**config.mk**
```make
export PLATFORM = ihp-sg13g2
export DESIGN_NAME = eight_bit_wallace_tree_accumulator_flat
export DESIGN_NICKNAME = d
export VERILOG_FILES = /design/src/rtl/eight_bit_wallace_tree_accumulator_pkg.sv /design/src/rtl/eight_bit_wallace_tree_accumulator_if.sv /design/src/rtl/eight_bit_wallace_tree_accumulator_cpa.sv /design/src/rtl/eight_bit_wallace_tree_accumulator.sv /design/src/flat_wrapper.sv
export SDC_FILE = /design/constraint.sdc
export NUM_CORES = 1
export LEC_CHECK = 0
export ABC_AREA = 1
export BUFFER_PORTS_ARGS = -buffer_cell sg13g2_buf_2
export CORE_ASPECT_RATIO = 2
export CORE_MARGIN = 20
export CORE_UTILIZATION = 48
export CTS_CLUSTER_SIZE = 6
export DETAILED_ROUTE_END_ITERATION = 10
export PLACE_DENSITY = 0.71
export RECOVER_POWER = 25
export SYNTH_ARGS = -nofsm -noshare
export SYNTH_HDL_FRONTEND = slang
export SYNTH_HIERARCHICAL = 1
export SYNTH_SLANG_ARGS = --single-unit
```
**constraint.sdc**
```tcl
create_clock -name clk -period 3.2 [get_ports clk]
set_clock_uncertainty 0.1 [all_clocks]
set_input_delay 0.64 -clock clk [delete_from_list [all_inputs] [get_ports clk]]
set_output_delay 0.64 -clock clk [all_outputs]
set_load 0.03 [all_outputs]
```
**src/rtl/eight_bit_wallace_tree_accumulator_pkg.sv**
```systemverilog
// Shared defaults and FSM encoding for the Wallace-tree product accumulator.
package eight_bit_wallace_pkg;

   localparam int ROW_W_DEF = 16;
   localparam int ACC_W_DEF = 24;

   typedef enum logic [1:0] {
      IDLE  = 2'd0,
      ACCUM = 2'd1,
      DONE  = 2'd2
   } state_t;

endpackage

```
**src/rtl/eight_bit_wallace_tree_accumulator_if.sv**
```systemverilog
// Row-pair input and accumulated-total output handshakes of the Wallace accumulator.
interface eight_bit_wallace_tree_accumulator_if
   import eight_bit_wallace_pkg::*;
#(
   parameter int ROW_W = ROW_W_DEF,
   parameter int ACC_W = ACC_W_DEF
);
   logic             start;
   logic             in_valid;
   logic             in_ready;
   logic [ROW_W-1:0] row_s;
   logic [ROW_W-1:0] row_c;
   logic             out_valid;
   logic             out_ready;
   logic [ACC_W-1:0] acc_out;
   logic             overflow;

   modport master (
      output start, in_valid, row_s, row_c, out_ready,
      input  in_ready, out_valid, acc_out, overflow
   );

   modport slave (
      input  start, in_valid, row_s, row_c, out_ready,
      output in_ready, out_valid, acc_out, overflow
   );
endinterface

```
**src/rtl/eight_bit_wallace_tree_accumulator_cpa.sv**
```systemverilog
// Combinational final carry-propagate adder for the two reduced Wallace rows.
// WALLACE_APPROX_CPA_EN: the low APPROX_BITS are OR-ed and pass no carry upward.
module wallace_final_cpa #(
   parameter int ROW_W       = 16,
   parameter int APPROX_BITS = 4
) (
   input  logic [ROW_W-1:0] row_s,
   input  logic [ROW_W-1:0] row_c,
   output logic [ROW_W-1:0] sum
);

   generate
      if (APPROX_BITS == 0) begin : g_full
         assign sum = row_s + row_c;
      end else begin : g_split
         localparam int LO = APPROX_BITS;
         localparam int HI = ROW_W - APPROX_BITS;

         logic [LO-1:0] lo;
         logic [HI-1:0] hi;
         logic          lo_co;

`ifdef WALLACE_APPROX_CPA_EN
         assign lo    = row_s[LO-1:0] | row_c[LO-1:0];
         assign lo_co = 1'b0;
`else
         assign {lo_co, lo} = {1'b0, row_s[LO-1:0]} + {1'b0, row_c[LO-1:0]};
`endif

         // Carry-out of the top slice is dropped: the result is a ROW_W-bit product.
         assign hi  = row_s[ROW_W-1:LO] + row_c[ROW_W-1:LO] + HI'(lo_co);
         assign sum = {hi, lo};
      end
   endgenerate

endmodule

```
**src/rtl/eight_bit_wallace_tree_accumulator.sv**
```systemverilog
// Resolves Wallace row pairs through a registered CPA and accumulates NUM_TERMS products per run.
// Optional approximate CPA LSBs via WALLACE_APPROX_CPA_EN; one term per cycle, total held until taken.
module eight_bit_wallace_tree_accumulator
   import eight_bit_wallace_pkg::*;
#(
   parameter int ROW_W       = ROW_W_DEF,
   parameter int ACC_W       = ACC_W_DEF,
   parameter int NUM_TERMS   = 16,
   parameter int APPROX_BITS = 4
) (
   input logic                                clk,
   input logic                                rst,
   eight_bit_wallace_tree_accumulator_if.slave bus
);

   localparam int             CNT_W    = 8;
   localparam logic [CNT_W-1:0] LAST_CNT = CNT_W'(NUM_TERMS);

   state_t             state_q, state_d;
   logic [CNT_W-1:0]   accept_cnt_q, accept_cnt_d;
   logic [ROW_W-1:0]   cpa_q, cpa_d;
   logic               p1_valid_q, p1_valid_d;
   logic [ACC_W-1:0]   acc_q, acc_d;
   logic               overflow_q, overflow_d;

   logic [ROW_W-1:0]   cpa_sum;
   logic [ACC_W:0]     acc_sum;
   logic               in_ready;
   logic               out_valid;
   logic               fire;
   logic               last_retire;

   wallace_final_cpa #(
      .ROW_W       (ROW_W),
      .APPROX_BITS (APPROX_BITS)
   ) u_cpa (
      .row_s (bus.row_s),
      .row_c (bus.row_c),
      .sum   (cpa_sum)
   );

   assign acc_sum     = {1'b0, acc_q} + {{(ACC_W + 1 - ROW_W){1'b0}}, cpa_q};
   // Once the counter saturates, the only term still in stage 1 is the final one.
   assign last_retire = p1_valid_q && (accept_cnt_q == LAST_CNT);

   always_ff @(posedge clk or posedge rst) begin
      if (rst) begin
         state_q <= IDLE;
      end else begin
         state_q <= state_d;
      end
   end

   always_comb begin
      state_d = state_q;
      unique case (state_q)
         IDLE:    if (bus.start)     state_d = ACCUM;
         ACCUM:   if (last_retire)   state_d = DONE;
         DONE:    if (bus.out_ready) state_d = IDLE;
         default:                    state_d = IDLE;
      endcase
   end

   always_comb begin
      in_ready  = (state_q == ACCUM) && (accept_cnt_q != LAST_CNT);
      out_valid = (state_q == DONE);
      fire      = bus.in_valid && in_ready;
   end

   always_comb begin
      accept_cnt_d = accept_cnt_q;
      cpa_d        = cpa_q;
      p1_valid_d   = fire;
      acc_d        = acc_q;
      overflow_d   = overflow_q;
      if ((state_q == IDLE) && bus.start) begin
         accept_cnt_d = '0;
         acc_d        = '0;
         overflow_d   = 1'b0;
      end else begin
         if (fire) begin
            cpa_d        = cpa_sum;
            accept_cnt_d = accept_cnt_q + CNT_W'(1);
         end
         if (p1_valid_q) begin
            acc_d      = acc_sum[ACC_W-1:0];
            overflow_d = overflow_q | acc_sum[ACC_W];
         end
      end
   end

   always_ff @(posedge clk or posedge rst) begin
      if (rst) begin
         accept_cnt_q <= '0;
         cpa_q        <= '0;
         p1_valid_q   <= 1'b0;
         acc_q        <= '0;
         overflow_q   <= 1'b0;
      end else begin
         accept_cnt_q <= accept_cnt_d;
         cpa_q        <= cpa_d;
         p1_valid_q   <= p1_valid_d;
         acc_q        <= acc_d;
         overflow_q   <= overflow_d;
      end
   end

   assign bus.in_ready  = in_ready;
   assign bus.out_valid = out_valid;
   assign bus.acc_out   = acc_q;
   assign bus.overflow  = overflow_q;

endmodule

```
**src/flat_wrapper.sv**
```systemverilog
// flat-port wrapper written by rule: the top's interface ports become plain ports
module eight_bit_wallace_tree_accumulator_flat import eight_bit_wallace_pkg::*;
#(
   parameter int ROW_W       = ROW_W_DEF,
   parameter int ACC_W       = ACC_W_DEF,
   parameter int NUM_TERMS   = 16,
   parameter int APPROX_BITS = 4
)
  (clk, rst, bus_start, bus_in_valid, bus_row_s, bus_row_c, bus_out_ready, bus_in_ready, bus_out_valid, bus_acc_out, bus_overflow);
  eight_bit_wallace_tree_accumulator_if #(.ROW_W(ROW_W), .ACC_W(ACC_W)) bus_i ();
  input logic clk;
  input logic rst;
  input wire logic [$bits(bus_i.start)-1:0] bus_start;
  input wire logic [$bits(bus_i.in_valid)-1:0] bus_in_valid;
  input wire logic [$bits(bus_i.row_s)-1:0] bus_row_s;
  input wire logic [$bits(bus_i.row_c)-1:0] bus_row_c;
  input wire logic [$bits(bus_i.out_ready)-1:0] bus_out_ready;
  output wire logic [$bits(bus_i.in_ready)-1:0] bus_in_ready;
  output wire logic [$bits(bus_i.out_valid)-1:0] bus_out_valid;
  output wire logic [$bits(bus_i.acc_out)-1:0] bus_acc_out;
  output wire logic [$bits(bus_i.overflow)-1:0] bus_overflow;
  assign bus_i.start = bus_start;
  assign bus_i.in_valid = bus_in_valid;
  assign bus_i.row_s = bus_row_s;
  assign bus_i.row_c = bus_row_c;
  assign bus_i.out_ready = bus_out_ready;
  assign bus_in_ready = bus_i.in_ready;
  assign bus_out_valid = bus_i.out_valid;
  assign bus_acc_out = bus_i.acc_out;
  assign bus_overflow = bus_i.overflow;
  eight_bit_wallace_tree_accumulator #(.ROW_W(ROW_W), .ACC_W(ACC_W), .NUM_TERMS(NUM_TERMS), .APPROX_BITS(APPROX_BITS)) u_core (.clk(clk), .rst(rst), .bus(bus_i));
endmodule
```
### Yosys cells after proc, flatten, opt, wreduce, memory -nomap -nowiden

Cells that the tools add are included.

* register bits: 52
* input port bits: 37
* output and inout bits: 27
* logic and storage cells: 39

* add/sub/neg operators: 5
* equality and inequality tests: 7
* muxes and demuxes: 10
* bitwise gates (word level): 2
* reduce and logical (&&, ||, !) cells: 9

Operators with widths (number)
* $mux 24: 2
* $add 24x16->25: 1
* $mux 8: 2
* $add 12x1->12: 1
* $add 12x12->12: 1
* $add 8x1->8 const B: 1
* $eq 8x5->1 const B: 1
* $ne 8x5->1 const B: 1
* $mux 2: 3
* $pmux 2 s3: 1
* $add 4x4->5: 1
* $logic_and 1x1->1: 4
* $ne 2x2->1 const B: 2
* $reduce_bool 2->1: 2
* $reduce_and 3->1: 1
* $eq 2x1->1 const B: 1
* $eq 2x2->1 const B: 1
* $logic_not 2->1: 1
* $mux 1: 2
* $ne 2x1->1 const B: 1
* $reduce_and 2->1: 1
* $not 1->1: 1
* $or 1x1->1: 1

### Depth between registers and ports, before layout

Gate-level depths: netlist of the first run.

* word-level depth: 5
* mapped depth: 24
* gate-level depth less buffers: 24

### By module

Netlist of the first run, hierarchy kept.

By module, submodules not included
* eight_bit_wallace_tree_accumulator: instances 1, cells an instance 323, area each 4944.2 µm², seq. area each 2547.4 µm²
* wallace_final_cpa: instances 1, cells an instance 102, area each 987.0 µm², seq. area each 0.0 µm²

### Worst setup path before layout of the first run

OpenSTA, ideal clock, no wires.

* kind: input to register
* from: input bus_row_c[0]
* to: register u_core.cpa_q[14]
* library setup time: 122 ps
* data arrival time: 2039 ps
* required time: 2978 ps
* slack: 939 ps
* stages: 22
* path buffers: 0
* cell sequence: nand2_2 > o21ai_1 > nand2_1 > nand2_2 > nand2_2 > nand2_2 > nand2_2 > nand2_2 > nand2_2 > nand3_1 > nand3_1 > nand2_2 > nand3_1 > nand2_2 > nand3_1 > o21ai_1 > nand2b_2 > nand2b_2 > nand2_2 > nand2_2 > nand2_1 > mux2_1

* word-level cells in the longest chain between the ends: 2

Ends and longest elaborated chain
* from (decl): RTL line flat_wrapper.sv:16 `input wire logic [$bits(bus_i.row_c)-1:0] bus_row_c;`
* $add 4x4->5: RTL line eight_bit_wallace_tree_accumulator_cpa.sv:27 `assign {lo_co, lo} = {1'b0, row_s[LO-1:0]} + {1'b0, row_c[LO-1:0]};`
* $add 12x1->12: RTL line eight_bit_wallace_tree_accumulator_cpa.sv:31 `assign hi = row_s[ROW_W-1:LO] + row_c[ROW_W-1:LO] + HI'(lo_co);`
* net u_core.cpa_sum[14]: RTL line eight_bit_wallace_tree_accumulator.sv:26 `logic [ROW_W-1:0] cpa_sum;`
* to (signal assigned): RTL line eight_bit_wallace_tree_accumulator.sv:101 `cpa_q <= cpa_d;`
* to (decl): RTL line eight_bit_wallace_tree_accumulator.sv:21 `logic [ROW_W-1:0] cpa_q, cpa_d;`

The timed path passes the listed nets, and every way through them passes these cells.
A chain may end at the register's enable or synchronous reset.

### Final worst setup path of the first run

Ends and elaborated chain as after synthesis.

==> results.sh, run 1 <==
export IMPL_status="finished, final reports clean"
export IMPL_hold_path_class="flop to flop"
export IMPL_synth_top_area_cell="dfrbpq_1"
export IMPL_routed_wl_um=10400
export IMPL_cp_data_required_time_ns=3.16
export IMPL_vias=2797
export IMPL_ctsResizeCount=0
export IMPL_crit_type="input port to flop"
export IMPL_rows=40
export IMPL_holdPathStages=1
export IMPL_slowest_delay_ns=0.16
export IMPL_hold_slack_ns=0.186
export IMPL_clock_latency_ns=0.18
export IMPL_syn_to_final_growth_pct=14.5
export IMPL_ios=64
export IMPL_ctsHoldBuffers=0
export IMPL_numCtsBuffers=9
export IMPL_die_x_um=119
export IMPL_p_per_area_nw_per_um2=377
export IMPL_clock_sinks=52
export IMPL_tap_cells=0
export IMPL_start_util_pct=50.1
export IMPL_metal3WireLength_um=3850
export IMPL_viasPerCell=5.48
export IMPL_synth_area_top_cells="dfrbpq_1 43%, nand2_1 8.8%, o21ai_1 5.0%"
export IMPL_final_util_pct=57.4
export IMPL_max_slew_margin_pct=86.9
export IMPL_critical_path_arrival_ns=2.36
export IMPL_hold_viol=0
export IMPL_drtPass1Iterations=4
export IMPL_synth_seq_area_share_pct=42.9
export IMPL_postLayoutCellArea_um2=6790
export IMPL_final_nets=545
export IMPL_dpl_instance_area_um2=6570
export IMPL_synth_commonest_cells="72 x nand2_1, 52 x dfrbpq_1, 49 x inv_1, 37 x nor2_1, 33 x o21ai_1"
export IMPL_period_needed_ns=2.40
export IMPL_synth_cell_types=30
export IMPL_syn_nets=462
export IMPL_grt_total_usage_pct=6.56
export IMPL_metal2Wirelength_um=6320
export IMPL_finalSetupViolCount=0
export IMPL_gp_congestion=0.514
export IMPL_cts_setup_buffers=0
export IMPL_cts_buffer_depth=2
export IMPL_wl_per_cell_um=20.3
export IMPL_drt_initial_drc_count=121
export IMPL_post_synth_top_count_cell="nand2_1"
export IMPL_ys_dominant_reg_cell="dfrbpq_1"
export IMPL_drive_gt1_share_pct=21.0
export IMPL_critPathMostFrequentCell="nand2_2"
export IMPL_grt_pass1_vias=2799
export IMPL_yosysTopAreaCellShare_pct=42.9
export IMPL_crit_fanout=3
export IMPL_die_area_um2=23400
export IMPL_wl_metal4_um=187
export IMPL_root_buffer="buf_8"
export IMPL_gr_total_overflow=0
export IMPL_slew_violations=0
export IMPL_synth_area_um2=5930
export IMPL_setup_total_negative_slack_ns=0
export IMPL_clk_pin_slew_ns=0.03
export IMPL_antenna_found_initial=0
export IMPL_drv_cap=0
export IMPL_avgSynthCellArea_um2=14.0
export IMPL_cp_cell_sequence="buf_2 -> nand2_2 -> o21ai_1 -> nand2_1 -> nand2_2 -> nand2_2 -> nand2_2 -> nand2_2 -> nand2_2 -> nand2_2 -> nand3_1 -> nand3_1 -> nand2_2 -> nand3_1 -> nand2_2 -> nand3_1 -> o21ai_1 -> nand2b_2 -> nand2b_2 -> nand2_2 -> nand2_2 -> nand2_1 -> mux2_1"
export IMPL_cp_start_kind="input port"
export IMPL_ys_seq_elements=52
export IMPL_cts_tree="built"
export IMPL_htreeDepth=3
export IMPL_end_kind="flop"
export IMPL_ys_warn_count=5
export IMPL_fmax_mhz=417
export IMPL_synth_cells=425
export IMPL_drv_fanout=0
export IMPL_num_antenna_cells=0
export IMPL_grt_max_degree=9
export IMPL_reg2reg_depth=23
export IMPL_dpl_hpwl_um=8480
export IMPL_die_height_um=197
export IMPL_ant_nets=0
export IMPL_core_um2=11800
export IMPL_portBuffers=63
export IMPL_fin_crit_sh_pct=74.9
export IMPL_rsz0062_at_grt="no"
export IMPL_p_leak_nw=343
export IMPL_drc=0
export IMPL_total_power_mw=2.56
export IMPL_cp_slowest_cell="o21ai_1"
export IMPL_grt_pass1_wl_um=17100
export IMPL_irDropWorstVdd_uv=2330
export IMPL_worstMarginPinSlew_ns=0.329
[flip-flops by register name, indices dropped and copies added (netlist names)]
register and cells:
u_core/accept_cnt_q 8, u_core/bus.acc_out 24, u_core/bus.overflow 1, u_core/cpa_q 16
u_core/p1_valid_q 1, u_core/state_q 2
[final timing paths]
kind,start,to,slack (ns)
setup / recovery,bus_row_c[0],u_core/cpa_q[14],0.80
setup reg to reg,u_core/bus.acc_out[0],u_core/bus.acc_out[23],1.02
hold / removal,u_core/accept_cnt_q[7],u_core/accept_cnt_q[7],0.19
max in group asynchronous,rst,u_core/cpa_q[6],1.80
hold reg to reg,u_core/accept_cnt_q[7],u_core/accept_cnt_q[7],0.19
min in group asynchronous,rst,u_core/accept_cnt_q[3],0.66
[cell families (layout without fill, tap and decap cells)]
logic type | count (synthesis) | after routing | share of synthesized area [%]
AND/OR/NAND/NOR | 208 | 208 | 30.4
AO/OA/AOI/OAI | 65 | 65 | 10.2
buffers and inverters | 59 | 144 | 5.72
flip-flops | 52 | 52 | 42.9
XOR/XNOR | 30 | 30 | 7.34
multiplexers | 11 | 11 | 3.40
[power by group]
group / internal [mW] / switching (mW)
Combinational: 0.369 / 0.537
Sequential: 1.17 / 0.119
Clock: 0.211 / 0.158
[cells in the final DEF, fill, tap and decap left out, drive strengths merged, types with 6 or more instances in the layout]
master,count
a21oi,27
buf,86
dfrbpq,52
inv,58
mux2,11
nand2,99
nand2b,6
nand3,21
nor2,39
nor2b,12
nor3,16
o21ai,33
xnor2,10
xor2,20
[final cells by class]
cell class / instances / area [um2]
Clock buffer: 9 / 212
Clock inverter: 4 / 21.8
Fill cell: 687 / 5040
Timing Repair Buffer: 77 / 660
Inverter: 54 / 303
Sequential cell: 52 / 2550
Multi-Input combinational cell: 314 / 3040
[per-stage QoR]
| stage | std cells | worst slack [ns] |
|---|---|---|
| 6_report | 510 | 0.805 |
| 3_3_place_gp | 497 | 0.673 |
| 2_1_floorplan | 425 | 0.939 |
| 5_1_grt | 510 | 0.560 |
| 3_5_place_dp | 497 | 0.596 |
| 4_1_cts | 510 | 0.789 |
[routing by layer]
| metal | GRT usage (%) | share of wire [%] | vias to the layer above |
|---|---|---|---|
| Metal1 | - | - | 1575 |
| Metal5 | 0 | 0.0097 | - |
| Metal3 | 8.53 | 37 | 47 |
| Metal4 | 0.162 | 1.8 | 2 |
| Metal2 | 18.9 | 61 | 1173 |
[worst max-delay path, delay by kind of cell]
family	cells	cell delay [ns]
AOI/OAI and AO/OA	2	0.28
buffers and inverters	1	0.07
muxes	1	0.11
and+or+nand+nor	19	1.26
No activity file was read; power rests on OpenSTA's default activity.
==> run 2, diff against run 1 <==
--- a/config.mk
+++ b/config.mk
@@ -5,14 +5,14 @@
 export SDC_FILE = /design/constraint.sdc
 export NUM_CORES = 1
 export LEC_CHECK = 0
-export ABC_AREA = 1
+export ABC_AREA = 0
 export BUFFER_PORTS_ARGS = -buffer_cell sg13g2_buf_2
 export CORE_ASPECT_RATIO = 2
 export CORE_MARGIN = 20
 export CORE_UTILIZATION = 48
 export CTS_CLUSTER_SIZE = 6
 export DETAILED_ROUTE_END_ITERATION = 10
-export PLACE_DENSITY = 0.71
+export PLACE_DENSITY = 0.72
 export RECOVER_POWER = 25
 export SYNTH_ARGS = -nofsm -noshare
 export SYNTH_HDL_FRONTEND = slang
==> constraint.sdc (replaced) <==
create_clock -name clk -period 2.15 [get_ports clk]
set_clock_uncertainty 0.1 [all_clocks]
set_input_delay 0.43 -clock clk [delete_from_list [all_inputs] [get_ports clk]]
set_output_delay 0.43 -clock clk [all_outputs]
set_load 0.03 [all_outputs]
==> results.sh, run 2 <==
export IMPL_status="finished, final reports clean"
export IMPL_die_height_um=210
export IMPL_crit_fanout=5
export IMPL_place_inst=556
export IMPL_setup_total_negative_slack_ns=0
export IMPL_ant_nets=0
export IMPL_hold_slack_ns=0.198
export IMPL_wl_per_cell_um=22.5
export IMPL_final_nets=607
export IMPL_final_common_cell="buf_2"
export IMPL_ys_warn_count=5
export IMPL_p_per_area_nw_per_um2=632
export IMPL_irDropWorstVdd_uv=6920
export IMPL_syn_to_final_growth_pct=14.2
export IMPL_ys_dominant_reg_cell="dfrbpq_1"
export IMPL_dpl_hpwl_um=10500
export IMPL_fillCellCount=822
export IMPL_grt_total_usage_pct=6.84
export IMPL_clock_latency_ns=0.18
export IMPL_fmax_mhz=479
export IMPL_drc=0
export IMPL_die_area_um2=26200
export IMPL_cp_start_kind="input port"
export IMPL_synth_cell_types=37
export IMPL_largest_register_ffs=24
export IMPL_grt_pass1_wl_um=20400
export IMPL_synth_xor_area_share_pct=14.7
export IMPL_grt_max_degree=9
export IMPL_worstMarginPinSlew_ns=0.284
export IMPL_drtPass1Iterations=4
export IMPL_synth_commonest_cells="52 x dfrbpq_1, 50 x nand2_1, 49 x nor2_1, 43 x xnor2_1, 27 x xor2_1"
export IMPL_portBuffers=63
export IMPL_critical_path_arrival_ns=2.05
export IMPL_max_slew_margin_pct=88.7
export IMPL_viasPerCell=6.02
export IMPL_cp_cell_sequence="buf_2 -> buf_8 -> nor3_1 -> or3_2 -> or4_2 -> a221oi_1 -> or4_1 -> a221oi_1 -> buf_2 -> nor2_2 -> and4_1 -> nor4_2 -> nand2_1 -> o21ai_1"
export IMPL_slowest_delay_ns=0.31
export IMPL_fin_crit_sh_pct=97.1
export IMPL_drive_gt1_share_pct=14.9
export IMPL_crit_type="input port to flop"
export IMPL_hold_viol=0
export IMPL_htreeDepth=3
export IMPL_drt_initial_drc_count=189
export IMPL_cts_buffer_depth=2
export IMPL_synth_comb_area_leader="simple AND/OR/NAND/NOR gates"
export IMPL_cp_slowest_cell="or4_2"
export IMPL_end_kind="flop"
export IMPL_start_util_pct=49.4
export IMPL_cp_data_required_time_ns=2.11
export IMPL_instances_no_fill=572
export IMPL_cp_top_family="simple AND/OR/NAND/NOR gates"
export IMPL_synth_compound_area_share_pct=12.6
export IMPL_ys_seq_elements=52
export IMPL_cts_tree="built"
export IMPL_finalSetupViolCount=0
export IMPL_total_power_mw=5.00
export IMPL_clock_sinks=52
export IMPL_routed_wl_um=12900
export IMPL_period_needed_ns=2.09
export IMPL_hold_path_class="flop to flop"
export IMPL_synthMuxAreaShare_pct=3.66
export IMPL_synth_top_area_cell="dfrbpq_1"
export IMPL_die_x_um=125
export IMPL_num_antenna_cells=0
export IMPL_synth_cells=468
export IMPL_synth_seq_area_share_pct=36.7
export IMPL_path_buf_inv=3
export IMPL_avgSynthCellArea_um2=14.8
export IMPL_root_buffer="buf_8"
export IMPL_grt_pass1_vias=3217
export IMPL_ios=64
export IMPL_synth_area_um2=6930
export IMPL_p_leak_nw=417
export IMPL_antenna_found_initial=0
export IMPL_synthSimpleGateAreaFrac_pct=27.7
export IMPL_drv_fanout=0
export IMPL_vias=3443
export IMPL_numCtsBuffers=9
export IMPL_rows=44
export IMPL_tap_cells=0
export IMPL_clk_pin_slew_ns=0.03
export IMPL_slew_violations=0
export IMPL_synth_area_top_cells="dfrbpq_1 37%, xnor2_1 9.0%, xor2_1 5.7%"
export IMPL_layout_common_cells="56 x buf_2, 52 x dfrbpq_1, 50 x nand2_1"
export IMPL_syn_nets=505
export IMPL_gr_total_overflow=0
export IMPL_drv_cap=0
export IMPL_yosysTopAreaCellShare_pct=36.7
export IMPL_post_synth_top_count_cell="dfrbpq_1"
export IMPL_gp_congestion=0.512
export IMPL_core_um2=14100
[run 2: cell count changes in the layout (fill, tap and decap cells not counted), moves of 10 or more]
cell | before | now
nor2_1 | 37 | 49
nand2_2 | 27 | 0
a221oi_1 | 0 | 12
and2_1 | 2 | 19
buf_1 | 21 | 48
o21ai_1 | 33 | 23
nand2_1 | 72 | 50
a21o_1 | 4 | 15
inv_1 | 53 | 23
xnor2_1 | 10 | 43
[run 2: metal layers]
layer | up-vias | wire, um | GRT usage, %
Metal3 | 93 | 4290 | 7.93
Metal4 | 0 | 515 | 0.123
Metal2 | 1496 | 8060 | 20.9
Metal1 | 1854 | - | -
Metal5 | - | 0 | 0
[run 2: metrics by stage]
step	area, um2	util [%]	setup WS (ns)
floorplan	6930	-	0.116
global placement	7600	54.1	-0.0609
detailed placement	7600	54.1	-0.129
CTS	7840	55.8	0.0681
global route	7920	56.3	-0.0120
finish	7920	56.3	0.0616
[run 2: cell families after synthesis]
family | count (synthesis)
and+or+nand+nor | 215
xor gates and xnor gates | 70
DFF | 52
AOI/OAI and AO/OA | 80
buffers and inverters | 37
muxes | 14
[run 2: layout make-up]
| class | count | area (um2) | share of cell area [%] |
|---|---|---|---|
| clock buffers | 9 | 212 | 2.68 |
| inverters | 19 | 103 | 1.31 |
| clock inverters | 4 | 21.8 | 0.275 |
| multi-input cells | 379 | 4070 | 51.4 |
| flip-flops and latches | 52 | 2550 | 32.2 |
| repair buffers | 109 | 965 | 12.2 |
[run 2: power breakdown]
| group | internal (mW) | switching [mW] |
|---|---|---|
| sequential | 1.91 | 0.315 |
| combinational | 0.990 | 1.24 |
| clock | 0.314 | 0.239 |
| total | 3.21 | 1.79 |
[run 2: worst register-to-register path, stage by stage, from the launching register on]
cell and delay (ns):
dfrbpq_1 0.21, a22oi_1 0.14, a21oi_1 0.09, a22oi_1 0.24, a221oi_1 0.18, nor4_2 0.24
o21ai_1 0.10, and2_1 0.15, buf_1 0.17, a21o_1 0.15, a21oi_1 0.06
[run 2: repair_timing]
item / CTS / global route
hold buffers: 0 / 0
setup buffers: 0 / 3
setup endpoints to repair: 0 / 2
resized for setup: 0 / 9
[run 2: final timing paths]
path	from	end	slack, ns	cells after the start
worst max register to register	u_core/bus.acc_out[1]	u_core/bus.acc_out[17]	0.19	10
min in group asynchronous	rst	u_core/accept_cnt_q[7]	0.49	2
max in group asynchronous	rst	u_core/bus.acc_out[13]	0.90	4
worst max-delay path	bus_row_c[2]	u_core/cpa_q[15]	0.06	14
worst min register to register	u_core/bus.overflow	u_core/bus.overflow	0.20	2
worst min-delay path	u_core/bus.overflow	u_core/bus.overflow	0.20	2
==> run 3, diff against run 2 <==
--- a/config.mk
+++ b/config.mk
@@ -10,6 +10,7 @@
 export CORE_ASPECT_RATIO = 2
 export CORE_MARGIN = 20
 export CORE_UTILIZATION = 48
+export CTS_BUF_LIST = sg13g2_buf_4
 export CTS_CLUSTER_SIZE = 6
 export DETAILED_ROUTE_END_ITERATION = 10
 export PLACE_DENSITY = 0.72
==> results.sh, run 3 (synthesis results as in run 2) <==
export IMPL_crit_type="input port to flop"
export IMPL_status="finished, final reports clean"
export IMPL_instances_no_fill=570
export IMPL_grt_max_degree=9
export IMPL_drtPass1Iterations=4
export IMPL_ios=64
export IMPL_tap_cells=0
export IMPL_hold_path_class="flop to flop"
export IMPL_core_um2=14100
export IMPL_rows=44
export IMPL_portBuffers=63
export IMPL_numCtsBuffers=9
export IMPL_hold_viol=0
export IMPL_fin_crit_sh_pct=94.0
export IMPL_grt_total_usage_pct=6.76
export IMPL_ctsHoldBuffers=0
export IMPL_drive_gt1_share_pct=15.1
export IMPL_largest_register_ffs=24
export IMPL_drt_initial_drc_count=189
export IMPL_dpl_hpwl_um=10500
export IMPL_viasPerCell=5.99
export IMPL_die_x_um=125
export IMPL_clock_sinks=52
export IMPL_ant_nets=0
export IMPL_layout_common_cells="62 x buf_2, 52 x dfrbpq_1, 50 x nand2_1"
export IMPL_die_height_um=210
export IMPL_crit_path_start="bus_row_c[2]"
export IMPL_crit_fanout=5
export IMPL_reg2reg_to="u_core/bus.acc_out[17]"
export IMPL_drv_fanout=0
export IMPL_antenna_found_initial=0
export IMPL_critical_path_arrival_ns=2.03
export IMPL_grt_pass1_vias=3196
export IMPL_cts_setup_buffers=0
export IMPL_irDropWorstVdd_uv=5190
export IMPL_finalSetupViolCount=0
export IMPL_end_kind="flop"
export IMPL_p_leak_nw=421
export IMPL_gp_congestion=0.512
export IMPL_setup_total_negative_slack_ns=0
export IMPL_final_nets=605
export IMPL_cp_start_kind="input port"
export IMPL_htreeDepth=3
export IMPL_r2r_setup_slack_ns=0.20
export IMPL_die_area_um2=26200
export IMPL_holdPathStages=2
export IMPL_place_inst=556
export IMPL_cts_tree="built"
export IMPL_syn_to_final_growth_pct=11.9
export IMPL_rsz0062_at_grt="no"
export IMPL_cts_buffer_depth=2
export IMPL_fillCellCount=839
export IMPL_cp_data_required_time_ns=2.16
export IMPL_reg2reg_depth=10
export IMPL_drc=0
export IMPL_grt_pass1_wl_um=20300
export IMPL_gr_total_overflow=0
export IMPL_fmax_mhz=495
export IMPL_r2r_start="u_core/bus.acc_out[1]"
export IMPL_min_from="u_core/bus.overflow"
export IMPL_clock_latency_ns=0.23
export IMPL_drv_cap=0
export IMPL_num_antenna_cells=0
export IMPL_hold_end="u_core/bus.overflow"
export IMPL_final_common_cell="buf_2"
export IMPL_clk_pin_slew_ns=0.05
export IMPL_root_buffer="buf_4"
export IMPL_slew_violations=0
export IMPL_wl_per_cell_um=22.4
export IMPL_period_needed_ns=2.02
export IMPL_start_util_pct=49.4
export IMPL_vias=3417
export IMPL_ctsResizeCount=0
export IMPL_routed_wl_um=12800
export IMPL_max_slew_margin_pct=89.3
export IMPL_p_per_area_nw_per_um2=621
export IMPL_worstMarginPinSlew_ns=0.267
[run 3: how the worst max path moves through the flow]
stage | to | slack [ns] | cells past startpoint
floorplan | u_core/cpa_q[15] | 0.12 | 11
global placement | u_core/cpa_q[15] | -0.06 | 12
detailed placement | u_core/cpa_q[15] | -0.13 | 12
CTS | u_core/cpa_q[15] | 0.13 | 12
global route | u_core/bus.acc_out[17] | 0.009 | 10
finish | u_core/cpa_q[15] | 0.13 | 14
[run 3: per-layer routing]
layer / share of wire, % / wire length, um / GRT usage, %
Metal2: 61 / 7740 / 20.9
Metal3: 34 / 4310 / 7.77
Metal4: 5.5 / 706 / 0.0176
Metal5: 0.23 / 30 / 0
[run 3: layout make-up]
| cell class | instances | area (um2) | share of cell area [%] |
|---|---|---|---|
| clock buffers | 9 | 131 | 1.68 |
| inverters | 19 | 103 | 1.33 |
| repair buffers | 107 | 889 | 11.5 |
| flip-flops and latches | 52 | 2550 | 32.8 |
| multi-input cells | 379 | 4070 | 52.4 |
| clock inverters | 4 | 21.8 | 0.281 |
[run 3: worst max-delay path, stage by stage]
cell and delay (ns):
buf_2 0.06, buf_1 0.12, nor3_1 0.06, or3_2 0.19, or4_2 0.25, a221oi_1 0.19, or4_1 0.15, a221oi_1 0.08
buf_2 0.11, nor2_2 0.09, and4_1 0.19, nor4_2 0.05, nand2_1 0.04, o21ai_1 0.04
[run 3: through the flow]
stage	hold WS (ns)	cell area [um2]	power (mW)	setup slack [ns]	util, %
after CTS	0.210	7750	4.85	0.133	55.2
after floorplan	0.199	6930	3.97	0.116	-
after global routing	0.232	7760	5.14	0.00899	55.2
after global placement	0.173	7600	4.39	-0.0609	54.1
after detailed placement	0.198	7600	4.47	-0.129	54.1
final	0.200	7760	4.82	0.129	55.2
[run 3: where the power goes]
group	internal (mW)	total, mW	switching (mW)
Clock	0.160	0.365	0.205
Sequential	1.90	2.22	0.319
Combinational	0.990	2.23	1.24
